### src/rtl/uart_pkg.sv
// Shared types and constants for the UART transmit arbiter.
// The HDR state is always declared; it is reachable only when UART_TX_ARBITER_HDR_EN is defined.
package uart_pkg;

   typedef enum logic [1:0] {
      IDLE = 2'd0,
      HDR  = 2'd1,
      DATA = 2'd2
   } arb_state_t;

   localparam logic [3:0] ARB_HDR_TAG = 4'hA;

endpackage

### src/rtl/rr_pick.sv
// Combinational round-robin picker: first set request at or above ptr, wrapping at NUM_REQ.
// Works for non-power-of-2 NUM_REQ by using explicit modular addition instead of bit rotation.
module rr_pick #(
   parameter int NUM_REQ = 4,
   parameter int IW      = $clog2(NUM_REQ)
) (
   input  logic [NUM_REQ-1:0] req,
   input  logic [IW-1:0]      ptr,
   output logic               found,
   output logic [IW-1:0]      idx
);

   logic [NUM_REQ-1:0] w_rot;
   logic [IW-1:0]      w_k;

   function automatic logic [IW-1:0] wrap_add(input logic [IW-1:0] a, input logic [IW-1:0] b);
      logic [IW:0] s;
      s = {1'b0, a} + {1'b0, b};
      if (s >= (IW+1)'(NUM_REQ)) begin
         s = s - (IW+1)'(NUM_REQ);
      end else begin
         s = s;
      end
      return s[IW-1:0];
   endfunction

   // rotate requests so that position 0 corresponds to ptr
   always_comb begin
      w_rot = '0;
      for (int k = 0; k < NUM_REQ; k++) begin
         w_rot[k] = req[wrap_add(ptr, IW'(k))];
      end
   end

   // lowest rotated index wins: scan downward so the last hit is the smallest
   always_comb begin
      w_k = '0;
      for (int k = NUM_REQ - 1; k >= 0; k--) begin
         w_k = w_rot[k] ? IW'(k) : w_k;
      end
      found = |w_rot;
      idx   = wrap_add(ptr, w_k);
   end

endmodule

### src/rtl/uart_tx_arbiter.sv
// Round-robin arbiter sharing one uart_tx byte port among NUM_REQ packet streams.
// Optional per-grant header byte enabled by defining UART_TX_ARBITER_HDR_EN.
module uart_tx_arbiter
   import uart_pkg::*;
#(
   parameter int NUM_REQ   = 4,
   parameter int MAX_BURST = 16
) (
   input  logic                         clk,
   input  logic                         areset_n,
   input  logic [NUM_REQ-1:0]           req_valid,
   input  logic [NUM_REQ*8-1:0]         req_data,
   input  logic [NUM_REQ-1:0]           req_last,
   output logic [NUM_REQ-1:0]           req_ready,
   output logic                         tx_valid,
   output logic [7:0]                   tx_data,
   input  logic                         tx_ready,
   output logic [$clog2(NUM_REQ)-1:0]   grant_id,
   output logic                         busy
);

   localparam int IW  = $clog2(NUM_REQ);
   localparam int BCW = $clog2(MAX_BURST + 1);

   arb_state_t     r_state;
   arb_state_t     w_state_nxt;
   logic [IW-1:0]  r_grant;
   logic [IW-1:0]  w_grant_nxt;
   logic [IW-1:0]  r_rr_ptr;
   logic [IW-1:0]  w_rr_ptr_nxt;
   logic [BCW-1:0] r_burst_cnt;
   logic [BCW-1:0] w_burst_cnt_nxt;
   logic           r_busy;
   logic           w_found;
   logic [IW-1:0]  w_idx;
   logic [IW-1:0]  w_grant_inc;
   logic           w_xfer;

   rr_pick #(
      .NUM_REQ (NUM_REQ),
      .IW      (IW)
   ) u_rr_pick (
      .req   (req_valid),
      .ptr   (r_rr_ptr),
      .found (w_found),
      .idx   (w_idx)
   );

   assign w_grant_inc = (r_grant == IW'(NUM_REQ - 1)) ? {IW{1'b0}} : (r_grant + IW'(1));
   assign w_xfer      = tx_valid && tx_ready;
   assign grant_id    = r_grant;
   assign busy        = r_busy;

   // next-state, counter updates and the combinational DATA-path mux
   always_comb begin
      w_state_nxt     = r_state;
      w_grant_nxt     = r_grant;
      w_rr_ptr_nxt    = r_rr_ptr;
      w_burst_cnt_nxt = r_burst_cnt;
      tx_valid        = 1'b0;
      tx_data         = 8'h00;
      req_ready       = '0;
      case (r_state)
         IDLE: begin
            if (w_found) begin
               w_grant_nxt     = w_idx;
               w_burst_cnt_nxt = '0;
`ifdef UART_TX_ARBITER_HDR_EN
               w_state_nxt     = HDR;
`else
               w_state_nxt     = DATA;
`endif
            end else begin
               w_state_nxt     = IDLE;
            end
         end
         HDR: begin
`ifdef UART_TX_ARBITER_HDR_EN
            tx_valid = 1'b1;
            tx_data  = {ARB_HDR_TAG, 4'(r_grant)};
            if (tx_ready) begin
               w_state_nxt = DATA;
            end else begin
               w_state_nxt = HDR;
            end
`else
            w_state_nxt = IDLE;
`endif
         end
         DATA: begin
            tx_valid           = req_valid[r_grant];
            tx_data            = req_data[{r_grant, 3'b000} +: 8];
            req_ready[r_grant] = tx_ready;
            if (w_xfer) begin
               w_burst_cnt_nxt = r_burst_cnt + BCW'(1);
               // packet end and burst limit on the same byte release only once
               if (req_last[r_grant] || (r_burst_cnt == BCW'(MAX_BURST - 1))) begin
                  w_state_nxt  = IDLE;
                  w_rr_ptr_nxt = w_grant_inc;
               end else begin
                  w_state_nxt  = DATA;
               end
            end else begin
               w_state_nxt = DATA;
            end
         end
         default: begin
            w_state_nxt = IDLE;
         end
      endcase
   end

   // state, grant, pointer and counter registers; busy decoded from next state
   always_ff @(posedge clk or negedge areset_n) begin
      if (!areset_n) begin
         r_state     <= IDLE;
         r_grant     <= '0;
         r_rr_ptr    <= '0;
         r_burst_cnt <= '0;
         r_busy      <= 1'b0;
      end else begin
         r_state     <= w_state_nxt;
         r_grant     <= w_grant_nxt;
         r_rr_ptr    <= w_rr_ptr_nxt;
         r_burst_cnt <= w_burst_cnt_nxt;
         r_busy      <= (w_state_nxt != IDLE);
      end
   end

endmodule
### config.mk
export PLATFORM = asap7
export DESIGN_NAME = uart_tx_arbiter
export DESIGN_NICKNAME = d
export VERILOG_FILES = /design/src/rtl/uart_pkg.sv /design/src/rtl/rr_pick.sv /design/src/rtl/uart_tx_arbiter.sv
export SDC_FILE = /design/constraint.sdc
export NUM_CORES = 1
export LEC_CHECK = 0
export BUFFER_PORTS_ARGS = -buffer_cell BUFx2_ASAP7_75t_R
export CORE_UTILIZATION = 30
export CORNER = BC
export CTS_CLUSTER_SIZE = 10
export DETAILED_ROUTE_END_ITERATION = 16
export GPL_TIMING_DRIVEN = 0
export SLEW_MARGIN = 20
export SYNTH_ARGS = -nofsm -noshare
export SYNTH_HDL_FRONTEND = slang
export SYNTH_SLANG_ARGS = --single-unit
### constraint.sdc
# times in ps, capacitances in fF
create_clock -name clk -period 210 [get_ports clk]
set_input_delay 10.5 -clock clk [delete_from_list [all_inputs] [get_ports clk]]
set_output_delay 10.5 -clock clk [all_outputs]
set_load 2 [all_outputs]
### asap7_excerpts/config.mk
# Excerpt of asap7/config.mk
# The design's config.mk overrides what is set with ?=.
export DONT_USE_CELLS          = *x1p*_ASAP7* *xp*_ASAP7*
export DONT_USE_CELLS          += SDF* ICG*
export MIN_ROUTING_LAYER       ?= M2
export MIN_CLK_ROUTING_LAYER   ?= M4
export MAX_ROUTING_LAYER       ?= M7
### asap7_excerpts/tech.lef
# Excerpt of asap7/lef/asap7_tech_1x_201209.lef
LAYER M2
  TYPE ROUTING ;
  DIRECTION HORIZONTAL ;
  WIDTH 0.018 ;
  PITCH 0.045 0.036 ;
END M2
LAYER M3
  TYPE ROUTING ;
  DIRECTION VERTICAL ;
  PITCH 0.036 ;
  WIDTH 0.018 ;
END M3
LAYER M4
  TYPE ROUTING ;
  DIRECTION HORIZONTAL ;
  PITCH 0.048 ;
  WIDTH 0.024 ;
END M4
LAYER M5
  TYPE ROUTING ;
  DIRECTION VERTICAL ;
  PITCH 0.048 ;
  WIDTH 0.024 ;
END M5
LAYER M6
  TYPE ROUTING ;
  DIRECTION HORIZONTAL ;
  PITCH 0.064 ;
  WIDTH 0.032 ;
END M6
LAYER M7
  TYPE ROUTING ;
  DIRECTION VERTICAL ;
  PITCH 0.064 ;
  WIDTH 0.032 ;
  TYPE ROUTING ;
  DIRECTION VERTICAL ;
END M7
# Excerpt of asap7/lef/asap7sc7p5t_28_R_1x_220121a.lef
SITE asap7sc7p5t
  CLASS CORE ;
  SIZE 0.054 BY 0.270 ;
END asap7sc7p5t
### asap7_excerpts/setRC.tcl
# Excerpt of asap7/setRC.tcl
# kohm/um and fF/um, for estimates until the routed wires are extracted.
set_layer_rc -layer M2 -resistance 4.62311E-02 -capacitance 1.84542E-01
set_layer_rc -layer M3 -resistance 3.63251E-02 -capacitance 1.53955E-01
set_layer_rc -layer M4 -resistance 2.03083E-02 -capacitance 1.89434E-01
set_layer_rc -layer M5 -resistance 1.93005E-02 -capacitance 1.71593E-01
set_layer_rc -layer M6 -resistance 1.18619E-02 -capacitance 1.76146E-01
set_layer_rc -layer M7 -resistance 1.25311E-02 -capacitance 1.47030E-01
set_wire_rc -signal -resistance 3.23151E-02 -capacitance 1.73323E-01
set_wire_rc -clock -resistance 5.13971E-02 -capacitance 1.44549E-01
### asap7_excerpts/cells.lib
/* Excerpt of the cell library that the flow read, with its values unchanged. It holds, for a
   selection of cell families, the type with the most total area after synthesis (run 1). Some cells
   of the worst setup path after layout (run 1) are included. Delay tables are given for some arcs
   of that path. Of an arc's conditions, only those that set its delay on the path are kept. The
   other tables are samples, cut to their first index points. All files have the units and
   conditions of the first. Everything else is left out. */
/* asap7/lib/NLDM/asap7sc7p5t_AO_RVT_FF_nldm_211120.lib.gz */
library (asap7sc7p5t_AO_RVT_FF_nldm_211120) {
  delay_model : table_lookup;
  capacitive_load_unit (1,ff);
  leakage_power_unit : "1pW";
  time_unit : "1ps";
  voltage_unit : "1V";
  nom_temperature : 0;
  nom_voltage : 0.77;
  operating_conditions (PVT_0P77V_0C) {
    process : 1;
    temperature : 0;
    voltage : 0.77;
  }
  cell (AO21x1_ASAP7_75t_R) {
    area : 0.08748;
    leakage_power () {
      value : 82.0151;
    }
    pin (Y) {
      direction : output;
      function : "(A1 * A2) + (B)";
      max_capacitance : 46.08;
    }
    pin (A1) {
      direction : input;
      capacitance : 0.620008;
    }
    pin (A2) {
      direction : input;
      capacitance : 0.634173;
    }
    pin (B) {
      direction : input;
      capacitance : 0.634463;
    }
  }
}
/* asap7/lib/NLDM/asap7sc7p5t_INVBUF_RVT_FF_nldm_220122.lib.gz */
library (asap7sc7p5t_INVBUF_RVT_FF_nldm_211120) {
  lu_table_template (delay_template_7x7_x1) {
    variable_1 : input_net_transition;
    variable_2 : total_output_net_capacitance;
  }
  cell (BUFx4f_ASAP7_75t_R) {
    area : 0.11664;
    pin (Y) {
      direction : output;
      function : "A";
      max_capacitance : 184.32;
      timing () {
        related_pin : "A";
        timing_sense : positive_unate;
        timing_type : combinational;
        cell_fall (delay_template_7x7_x1) {
          index_1 ("5, 10, 20, 40, 80, 160, 320");
          index_2 ("2.88, 5.76, 11.52, 23.04, 46.08, 92.16, 184.32");
          values ( \
            "12.8191, 15.0062, 18.7808, 25.7411, 39.3084, 66.2967, 120.204", \
            "14.5053, 16.6978, 20.4654, 27.4395, 41.0018, 67.9863, 121.897", \
            "17.5658, 19.7144, 23.497, 30.4303, 44.0261, 70.997, 124.906", \
            "22.1217, 24.4244, 28.3201, 35.3996, 48.9658, 75.9369, 129.852", \
            "28.497, 30.9928, 35.071, 42.2038, 55.8164, 82.6524, 136.587", \
            "37.385, 40.1285, 44.4614, 51.7337, 65.3104, 92.2917, 146.166", \
            "50.1911, 53.2921, 58.1079, 65.806, 79.5884, 106.472, 160.174" \
          );
        }
      }
    }
    pin (A) {
      direction : input;
      capacitance : 1.08995;
    }
  }
}
/* asap7/lib/NLDM/asap7sc7p5t_OA_RVT_FF_nldm_211120.lib.gz */
library (asap7sc7p5t_OA_RVT_FF_nldm_211120) {
  lu_table_template (delay_template_7x7_x1) {
    variable_1 : input_net_transition;
    variable_2 : total_output_net_capacitance;
  }
  cell (OA211x2_ASAP7_75t_R) {
    area : 0.11664;
    leakage_power () {
      value : 109.87;
    }
    pin (Y) {
      direction : output;
      function : "(A1 * B * C) + (A2 * B * C)";
      max_capacitance : 92.16;
      timing () {
        related_pin : "B";
        timing_sense : positive_unate;
        timing_type : combinational;
        when : "(A1 * A2 * C)";
        cell_fall (delay_template_7x7_x1) {
          index_1 ("5, 10, 20, 40, 80, 160, 320");
          index_2 ("1.44, 2.88, 5.76, 11.52, 23.04, 46.08, 92.16");
          values ( \
            "25.5709, 28.4498, 33.0229, 40.6906, 54.6497, 81.6411, 135.344", \
            "27.1545, 30.0301, 34.6137, 42.2793, 56.2518, 83.2508, 136.919", \
            "30.2822, 33.1619, 37.7473, 45.4664, 59.4371, 86.4662, 140.152", \
            "37.2423, 40.0897, 44.6696, 52.339, 66.1468, 93.1346, 146.809", \
            "48.6831, 51.7503, 56.5542, 64.3494, 78.3568, 105.297, 158.872", \
            "65.2794, 68.6959, 73.9071, 82.1731, 96.3258, 123.216, 176.919", \
            "90.0987, 93.9446, 99.7867, 108.586, 123.282, 150.49, 204.032" \
          );
        }
      }
    }
    pin (A1) {
      direction : input;
      capacitance : 0.541166;
    }
    pin (A2) {
      direction : input;
      capacitance : 0.570419;
    }
    pin (B) {
      direction : input;
      capacitance : 0.437017;
    }
    pin (C) {
      direction : input;
      capacitance : 0.447261;
    }
  }
}
/* asap7/lib/NLDM/asap7sc7p5t_SEQ_RVT_FF_nldm_220123.lib */
library (asap7sc7p5t_SEQ_RVT_FF_nldm_220123) {
  power_lut_template (passive_power_template_7x1) {
    variable_1 : input_transition_time;
  }
  cell (DFFASRHQNx1_ASAP7_75t_R) {
    area : 0.37908;
    leakage_power () {
      value : 190.671;
    }
    pin (QN) {
      direction : output;
      function : "IQN";
      max_capacitance : 46.08;
    }
    pin (CLK) {
      direction : input;
      capacitance : 0.503152;
      internal_power () {
        when : "(!D * !RESETN * !SETN * !QN)";
        rise_power (passive_power_template_7x1) {
          index_1 ("5, 10");
          values ( \
            "0.3345, 0.32966" \
          );
        }
      }
    }
    pin (D) {
      direction : input;
      capacitance : 0.623429;
    }
    pin (RESETN) {
      direction : input;
      capacitance : 0.802909;
    }
    pin (SETN) {
      direction : input;
      capacitance : 1.16446;
    }
    ff (IQN,IQNN) {
      clear : "!SETN";
      clocked_on : "CLK";
      next_state : "!D";
      preset : "!RESETN";
    }
  }
}
=== Yosys cells after proc, flatten, opt, wreduce, memory -nomap -nowiden ===
Cells that the tools add are included.

* Flip-flop bits (word level): 12
* Input port bits: 43
* Output and inout bits: 16
* Logic and storage cells: 78

* $add $sub $neg: 11
* Order comparisons: 11
* Equality and inequality tests: 5
* Shift operators: 1
* Muxes and demuxes: 34
* Bitwise logic cells: 1
* Reductions and logical operators: 10

{| class="wikitable"
|+ Operator list
! kind !! count
|-
| 32-bit by 6-bit indexed part select with 8-bit output || 1
|-
| 2-bit two-way mux || 13
|-
| 2-bit by 3-bit < comparator with 1-bit output, second input constant || 5
|-
| 1-bit binary-select mux with 2-bit select || 6
|-
| 3-bit greater-or-equal comparator, second input constant || 4
|-
| 5-bit two-way mux || 2
|-
| 5-bit case mux with 2 select lines || 1
|-
| 2-bit by 1-bit subtractor with 2-bit output, second input constant || 5
|-
| 1-bit two-way mux || 8
|-
| 8-bit two-way mux || 1
|-
| 2-bit by 2-bit adder with 3-bit output, second input constant || 2
|-
| 3-bit AND reduction || 2
|-
| 5-bit by 1-bit adder with 5-bit output, second input constant || 1
|-
| 5-bit by 4-bit == test with 1-bit output, second input constant || 1
|-
| 4-bit bitwise AND || 1
|-
| 2-bit == test, second input constant || 2
|-
| 4-bit two-way mux || 1
|-
| 2-bit case mux with 2 select lines || 1
|-
| 2-bit nonzero test || 2
|-
| 4-bit OR reduction || 1
|-
| 2-bit by 1-bit adder with 3-bit output, second input constant || 1
|-
| 2-bit by 2-bit adder with 3-bit output || 1
|-
| 2-bit by 3-bit greater-or-equal comparator with 1-bit output, second input constant || 1
|-
| 2-bit by 1-bit adder with 2-bit output, second input constant || 1
|-
| other kinds (8) || 9
|}

=== Longest topological paths before layout ===
Gate-level depths: netlist (run 1).

* Word-level depth: 12
* Mapped depth: 7

=== Modules after synthesis ===
Synthesis (run 1) repeated with hierarchy kept, for this count alone.

* Cell total of the unflattened synthesis: 153
* Area, all modules: 17.321 um^2

{| class="wikitable"
|+ By module, submodules not included
! module !! times used !! cells an instance !! area each (um^2)
|-
| uart_tx_arbiter || 1 || 136 || 15.528
|-
| rr_pick || 1 || 17 || 1.793
|}

=== Least setup slack after synthesis (run 1) ===
Ideal clock, no wire load.

* Kind: register to register
* From: reg r_grant[0] (netlist: grant_id[0])
* To: reg r_burst_cnt[1]
* Setup time: 14.8 ps
* Arrival: 174.1 ps
* Data required time: 195.2 ps
* Path slack: 21.1 ps
* Cell stages (with the launch flop): 7
* Period minus slack after synthesis: 188.9 ps
* Path through: DFFASRHQNx1 -> BUFx6f -> OA211x2 -> OR4x2 -> BUFx6f -> OAI21x1 -> OA211x2

* Word-level cells in the longest chain between the ends: 6

{| class="wikitable"
|+ Ends and longest elaborated chain
! item !! line !! source
|-
| start, declared || uart_tx_arbiter.sv:27 || <nowiki>logic [IW-1:0] r_grant;</nowiki>
|-
| start signal, assigned || uart_tx_arbiter.sv:123 || <nowiki>r_grant <= w_grant_nxt;</nowiki>
|-
| 1-bit binary-select mux with 2-bit select || uart_tx_arbiter.sv:91 || <nowiki>tx_valid = req_valid[r_grant];</nowiki>
|-
| 1-bit two-way mux (implied by the code) || uart_tx_arbiter.sv:91 ||
|-
| 1-bit two-way mux || uart_tx_arbiter.sv:63 || <nowiki>case (r_state)</nowiki>
|-
| 1-bit logical AND || uart_tx_arbiter.sv:50 || <nowiki>assign w_xfer = tx_valid && tx_ready;</nowiki>
|-
| 2-bit inequality test (no source line) || - ||
|-
| 3-bit AND reduction (no source line) || - ||
|-
| end signal, assigned || uart_tx_arbiter.sv:125 || <nowiki>r_burst_cnt <= w_burst_cnt_nxt;</nowiki>
|-
| end, declared || uart_tx_arbiter.sv:31 || <nowiki>logic [BCW-1:0] r_burst_cnt;</nowiki>
|}

Every way passes these cells. The select of a mux whose other input is x is not followed.
A chain may end at the register's enable or synchronous reset.

=== Worst setup path after layout (run 1) ===
* From: reg r_grant[0] (netlist: grant_id[0])
* To: out tx_data[1]

* Word-level cells in the longest chain between the ends: 2

{| class="wikitable"
|+ Ends and longest elaborated chain
! item !! line !! source
|-
| 32-bit by 6-bit indexed part select with 8-bit output || uart_tx_arbiter.sv:92 || <nowiki>tx_data = req_data[{r_grant, 3'b000} +: 8];</nowiki>
|-
| 8-bit two-way mux || uart_tx_arbiter.sv:63 ||
|-
| end, declared || uart_tx_arbiter.sv:16 || <nowiki>output logic [7:0] tx_data,</nowiki>
|}

Every way passes these cells.

=== Cells and area after synthesis (run 1), for the excerpt's cell types ===
{| class="wikitable"
|+ Instances and area
! cell !! count !! area (um^2)
|-
| DFFASRHQNx1 || 10 || 3.791
|-
| OA211x2 || 16 || 1.866
|-
| AO21x1 || 20 || 1.750
|-
| BUFx4f || 1 || 0.117
|-
| other types (21) || 100 || 8.850
|-
| total || 147 || 16.373
|}

=== Cell delays on the worst setup path of the routed design (run 1) ===
Extracted parasitics: loads include the wires, and delays are computed at the effective capacitance, not at the whole load.

* Kind: register to output
* Clock arrival at the launching flip-flop: 29.9 ps

{| class="wikitable"
|+ Arcs
! cell !! pins !! edges !! wire delay to the input (ps) !! input slew (ps) !! load (fF) !! cell delay (ps)
|-
| DFFASRHQNx1 || CLK->QN || rise->fall || 0.0 || 15.5 || 2.73 || 48.8
|-
| BUFx6f || A->Y || fall->fall || 0.7 || 26.8 || 6.80 || 19.9
|-
| BUFx4f || A->Y || fall->fall || 0.8 || 10.4 || 3.34 || 14.9
|-
| AND2x2 || A->Y || fall->fall || 0.1 || 7.7 || 0.67 || 14.5
|-
| AO21x1 || B->Y || fall->fall || 0.0 || 5.4 || 0.61 || 14.7
|-
| OR2x2 || B->Y || fall->fall || 0.0 || 6.7 || 0.48 || 15.1
|-
| OA211x2 || B->Y || fall->fall || 0.0 || 5.9 || 0.78 || 24.5
|-
| BUFx3 || A->Y || fall->fall || 0.1 || 9.5 || 2.33 || 14.5
|}

* Arrival: 198.9 ps
* Data required time: 199.5 ps
* Path slack: 0.6 ps

==> results of run 1 <==
## worst max-delay path, cell delays in order, from the launching register on
cell                     delay [ps]
DFFASRHQNx1_ASAP7_75t_R          49
BUFx6f_ASAP7_75t_R               20
BUFx4f_ASAP7_75t_R               15
AND2x2_ASAP7_75t_R               15
AO21x1_ASAP7_75t_R               15
OR2x2_ASAP7_75t_R                15
OA211x2_ASAP7_75t_R              25
BUFx3_ASAP7_75t_R                15
## cell usage in the layout, fill, tap and decap left out, types with 5 or more instances in the layout
| cell type | count |
|---|---|
| OA211x2_ASAP7_75t_R | 16 |
| INVx1_ASAP7_75t_R | 15 |
| AND3x1_ASAP7_75t_R | 5 |
| DFFASRHQNx1_ASAP7_75t_R | 10 |
| NAND2x1_ASAP7_75t_R | 5 |
| BUFx6f_ASAP7_75t_R | 6 |
| OR2x2_ASAP7_75t_R | 12 |
| AND2x2_ASAP7_75t_R | 17 |
| BUFx3_ASAP7_75t_R | 15 |
| AO21x1_ASAP7_75t_R | 20 |
| TIEHIx1_ASAP7_75t_R | 10 |
| NOR2x1_ASAP7_75t_R | 5 |
| BUFx2_ASAP7_75t_R | 58 |
| OR3x1_ASAP7_75t_R | 8 |
## repair_timing
item / in CTS / in global routing
hold buffers: 2 / 0
endpoints found under the setup margin: 10 / 9
endpoints found under the hold margin: 10 / 0
cloned: 0 / 1
gates resized for setup: 9 / 12
setup buffers: 3 / 5
pin swaps: 0 / 0
## report_power, final
part / internal (uW) / switching (uW)
Clock: 40.4 / 26.7
Combinational: 443 / 314
Sequential: 123 / 37.5
## registers in the layout, indices dropped and copies added (netlist names)
register     count
r_rr_ptr         2
busy             1
r_burst_cnt      5
grant_id         2
## metrics by stage
step / total power, uW / area, sq um / util [%] / hold slack (ps)
global placement: 818 / 22.5 / 42.0 / 15.3
CTS: 931 / 23.6 / 44.1 / 2.33
global route: 1020 / 24.4 / 45.6 / 2.10
detailed placement: 820 / 22.5 / 42.0 / 15.4
finish: 985 / 24.4 / 45.6 / 1.55
floorplan: 675 / 16.8 / - / -6.40
## layout make-up
| cell class | count | area [sq um] | area share [%] |
|---|---|---|---|
| multi-input combinational | 110 | 10.9 | 44.7 |
| tie | 10 | 0.437 | 1.79 |
| buffer | 10 | 1.28 | 5.26 |
| clock buffer | 4 | 0.394 | 1.61 |
| sequential | 10 | 3.79 | 15.5 |
| timing repair buffer | 68 | 5.29 | 21.7 |
| inverter | 16 | 0.729 | 2.99 |
| tap | 54 | 1.57 | 6.45 |
## layer usage
metal	track usage [%]	up-vias	share of wire (%)
M1	-	663	-
M2	11.5	831	36
M3	10.8	97	44
M4	3.03	55	9.4
M5	3.02	0	10
M6	0	0	0
M7	0	-	0
## cell families after synthesis
logic type / after synthesis
simple gates: 55
compound gates: 54
buf+inv: 26
flops: 10
xor+xnor: 1
other cells: 1
## worst min-delay path by stage
stage / to / slack [ps] / start / cells after the start
after global placement: r_burst_cnt[1] / 15 / areset_n / 1
after global routing: r_burst_cnt[2] / 2 / areset_n / 3
after detailed placement: r_burst_cnt[1] / 15 / areset_n / 1
after CTS: r_burst_cnt[2] / 2 / areset_n / 3
final: r_burst_cnt[2] / 2 / areset_n / 3
after floorplan: busy / -6 / areset_n / 0
==> metrics.txt, run 1 <==
setup total negative slack 0 ps; antenna diode instance count 0; register bit total from synthesis 10; TritonCTS clock tree built; count of non-filler cells in the finished layout 282; clock insertion delay at the later pin of the skew report 30 ps; R2R depth 7; Layout Area Growth over Synthesis 49.1%; crit share post-route 99.7%; final hold vios 0; largest cells by area after synthesis DFFASRHQNx1_ASAP7_75t_R 23%, OA211x2_ASAP7_75t_R 11%, AO21x1_ASAP7_75t_R 11%; I/O pin count 59; count of buffers from port buffering 57; Detail Placement HPWL 338 microns; global-route wire length before repair 660 microns; Post-DRT Antenna Nets 0; placed cells 267; critical path launch point grant_id[0]; chip width 9.39 microns; biggest fanout along the worst timing path 5; reg2reg setup slack 4 ps; gp weighted congestion 0.501; DRT iter0 DRCs 29; M2 Routed Length 151 microns; sink count of the clock tree 10; total global-route track usage 5.77%; first-pass detailed-route iteration total 2; WL M3 188 microns; vias after detailed routing 1646; proportion of register bits with asynchronous set or reset after synthesis 100%; kind of path behind the tightest hold check input pin to asynchronous set/reset pin; maximum ir drop on the vdd rail 0.00557 V; smallest setup slack after layout 0.639 ps; compound-cell area share of the yosys netlist 35.6%; maximum number of pins on one net before global-route repair 11; launch instance of the worst register-to-register path grant_id[0]; Avg Vias per Cell 5.84; basic-gate share of the synthesized area counting and, or, nand and nor cells 29.7%; crit start category flip-flop; synth unique cells 25; unrepaired setup endpoints after global routing true; leakage power 0.0144 uW; chip height 9.39 microns; Total Die Area 88.1 sq um; status finished clean; initial core utilization 30.6%; CTS root buffer BUFx2_ASAP7_75t_R; Core Footprint 53.5 sq um; count of filler cells inserted in the layout 325; max_slew headroom 87.9%; row cnt 27; routed wl M4 40 microns; Clock Skews 1.79 ps; critical path data arrival time 199 ps; Reg-to-Reg End r_burst_cnt[1]; sequential share of the synthesized area 23.2%; FMAX 4780 MHz; Critical Path Sink tx_data[1]; xor/xnor share of the synthesized area 0.980%; post-synthesis share of cell area spent on full adders, half adders and majority gates 0%; setup slack at placement 8.52 ps; Mean Syn Cell Area 0.111 sq um; Max Cap Viol 0; dominant combinational cell family by area after synthesis compound AO/OA/AOI/OAI gates; setup violators final 0; cells after synthesis 147; cell area after technology mapping 16.4 sq um; routed len/inst 1.51 microns; total power divided by cell area 40400 nW/um^2; total clock buffers created by CTS 3; number of slew-limit violations in the final report 0; Crit. End Element output port; Period minus WS final 209 ps; largest area contributor in the netlist DFFASRHQNx1_ASAP7_75t_R; pin slew with the least headroom to its limit 38.8 ps; required time worst endpoint 200 ps; most frequently used cell type in the post-synthesis netlist AO21x1_ASAP7_75t_R; Max Root-Sink Buffers 2; Post-Route WL 425 microns; Setup Crit Path Kind flip-flop to output port; vias in the first global route 1533; number of remaining DRC errors 0; fraction of final layout cells sized beyond drive strength 1 60.1%; area share of the leading cell type in the synthesized netlist 23.2%; top cells by count, synth 20 x AO21x1_ASAP7_75t_R, 18 x AND2x2_ASAP7_75t_R, 16 x INVx1_ASAP7_75t_R, 16 x OA211x2_ASAP7_75t_R, 12 x OR2x2_ASAP7_75t_R; H-tree level count 1; Nets 272; total congestion overflow after global routing 0; clock input transition at the sequential cells of the worst setup and hold paths 16 ps; count of yosys warnings during synthesis 1; main flop type after synthesis DFFASRHQNx1_ASAP7_75t_R
(Power assumes the default switching activity.)
==> run 2, diff against run 1 <==
Settings changed: SETUP_SLACK_MARGIN set to 15.0.
Clock period 210 ps to 213 ps, I/O delays scaled along.
==> metrics.txt, run 2 (synthesis gave the netlist of run 1 again) <==
status finished clean; total power divided by cell area 40400 nW/um^2; reg2reg setup slack 8 ps; chip width 9.39 microns; master of the slowest instance on the critical path DFFASRHQNx1_ASAP7_75t_R; register area 3.79 sq um; setup total negative slack 0 ps; antenna diode instance count 0; Detail Placement HPWL 338 microns; crit start category flip-flop; kind of path behind the tightest hold check input pin to asynchronous set/reset pin; maximum ir drop on the vdd rail 0.00568 V; DRT iter0 DRCs 23; critical path data arrival time 196 ps; Clock Skews 1.73 ps; biggest fanout along the worst timing path 5; CP max stage delay 49 ps; R2R depth 7; pin slew with the least headroom to its limit 39.2 ps; setup violators final 0; final hold vios 0; Layout Utilization 47.1%; chip height 9.39 microns; cells along the critical path BUFx6f > BUFx12f > AND2x2 > AO21x1 > OR2x2 > OA211x2 > BUFx3; worst path bufs/invs 3; total global-route track usage 6.02%; critical path launch point grant_id[0]; first-pass detailed-route iteration total 3; fraction of final layout cells sized beyond drive strength 1 61.5%; Max Root-Sink Buffers 2; Hold Slack 2.19 ps; row cnt 27; footprint of the multi-input gates 11.1 sq um; Reg-to-Reg End r_burst_cnt[1]; Core Footprint 53.5 sq um; Largest register FFs 5; crit share post-route 97.2%; max_slew headroom 87.7%; Total Die Area 88.1 sq um; gp weighted congestion 0.501; count of buffers from port buffering 57; vias in the first global route 1566; routed len/inst 1.50 microns; clock insertion delay at the later pin of the skew report 30 ps; Post-DRT Antenna Nets 0; count of filler cells inserted in the layout 314; Top delay family on crit path flip-flops; Max Cap Viol 0; WP depth 7; Post-Route WL 427 microns; Setup Crit Path Kind flip-flop to output port; finished layout cell area 25.2 sq um; total clock buffers created by CTS 3; Layout Area Growth over Synthesis 53.9%; clock input transition at the sequential cells of the worst setup and hold paths 15 ps; CTS root buffer BUFx2_ASAP7_75t_R; launch instance of the worst register-to-register path grant_id[0]; post-detailed-placement cell area 22.5 sq um; FMAX 4830 MHz; maximum number of pins on one net before global-route repair 11; Period minus WS final 207 ps; number of slew-limit violations in the final report 0; Nets 275; I/O pin count 59; unrepaired setup endpoints after global routing true; most frequent cells in the layout 57 x BUFx2_ASAP7_75t_R, 20 x AO21x1_ASAP7_75t_R, 16 x AND2x2_ASAP7_75t_R, 16 x OA211x2_ASAP7_75t_R, 15 x INVx1_ASAP7_75t_R; Crit. End Element output port; register containing the most flip-flops in the final layout r_burst_cnt; number of remaining DRC errors 0; Avg Vias per Cell 5.73; H-tree level count 1; Critical Path Sink tx_data[6]; sink count of the clock tree 10; total congestion overflow after global routing 0; TritonCTS clock tree built; global-route wire length before repair 689 microns; initial core utilization 30.6%; most common cell after layout, fill and taps aside BUFx2_ASAP7_75t_R; leakage power 0.0153 uW; required time worst endpoint 202 ps; vias after detailed routing 1632
==> run 2: worst reg2reg max path: cells and delay by family, from the launching register on <==
kind                   cells  stage delay, ps
AOI/OAI and AO/OA          3              52
buffers and inverters      3              54
DFF                        1              49
and+or+nand+nor            1              37
==> run 2: metal layers <==
metal | global-route usage [%] | vias to the layer above | wire (microns)
M3 | 11.4 | 93 | 191
M1 | - | 669 | -
M7 | 0 | - | 0
M5 | 3.02 | 0 | 43
M2 | 12.3 | 825 | 155
M6 | 0 | 0 | 0
M4 | 2.75 | 45 | 36
==> run 2: through the flow <==
step | cells | total power (uW) | setup WS, ps
CTS | 284 | 999 | 5.25
global placement | 267 | 807 | 9.40
global route | 285 | 1060 | -0.568
finish | 285 | 1020 | 5.89
detailed placement | 267 | 808 | 11.4
floorplan | 156 | 666 | 24.1
==> run 2: worst min path at each step <==
stage,startpoint,endpoint,slack [ps],cells past startpoint
2_1_floorplan,areset_n,busy,-6,0
3_3_place_gp,areset_n,r_burst_cnt[1],15,1
3_5_place_dp,areset_n,r_burst_cnt[1],16,1
4_1_cts,areset_n,r_burst_cnt[2],2,3
5_1_grt,areset_n,r_burst_cnt[2],2,3
6_report,areset_n,r_burst_cnt[2],2,3
==> run 2: power breakdown <==
part | switching (uW) | internal [uW] | leakage [uW]
combinational | 324 | 471 | 0.0138
sequential | 37.1 | 121 | 0.00119
clock | 25.9 | 39.8 | 0.000283
==> run 2: cell type report <==
| class | instances | share of cell area [%] |
|---|---|---|
| multi-input cells | 110 | 44.0 |
| inverters | 16 | 2.95 |
| tie cells | 10 | 1.74 |
| well taps | 54 | 6.25 |
| flip-flops and latches | 10 | 15.0 |
| clock buffers | 4 | 1.56 |
| plain buffers | 10 | 5.09 |
| repair buffers | 71 | 23.4 |
==> run 2: what timing repair did <==
| action | CTS | global route |
|---|---|---|
| setup buffers | 9 | 1 |
| gates resized for setup | 26 | 8 |
| endpoints found under the setup margin | 17 | 16 |
| hold buffers | 2 | 0 |
| pin swaps | 3 | 5 |
| endpoints found under the hold margin | 10 | 0 |
| gates cloned | 2 | 0 |
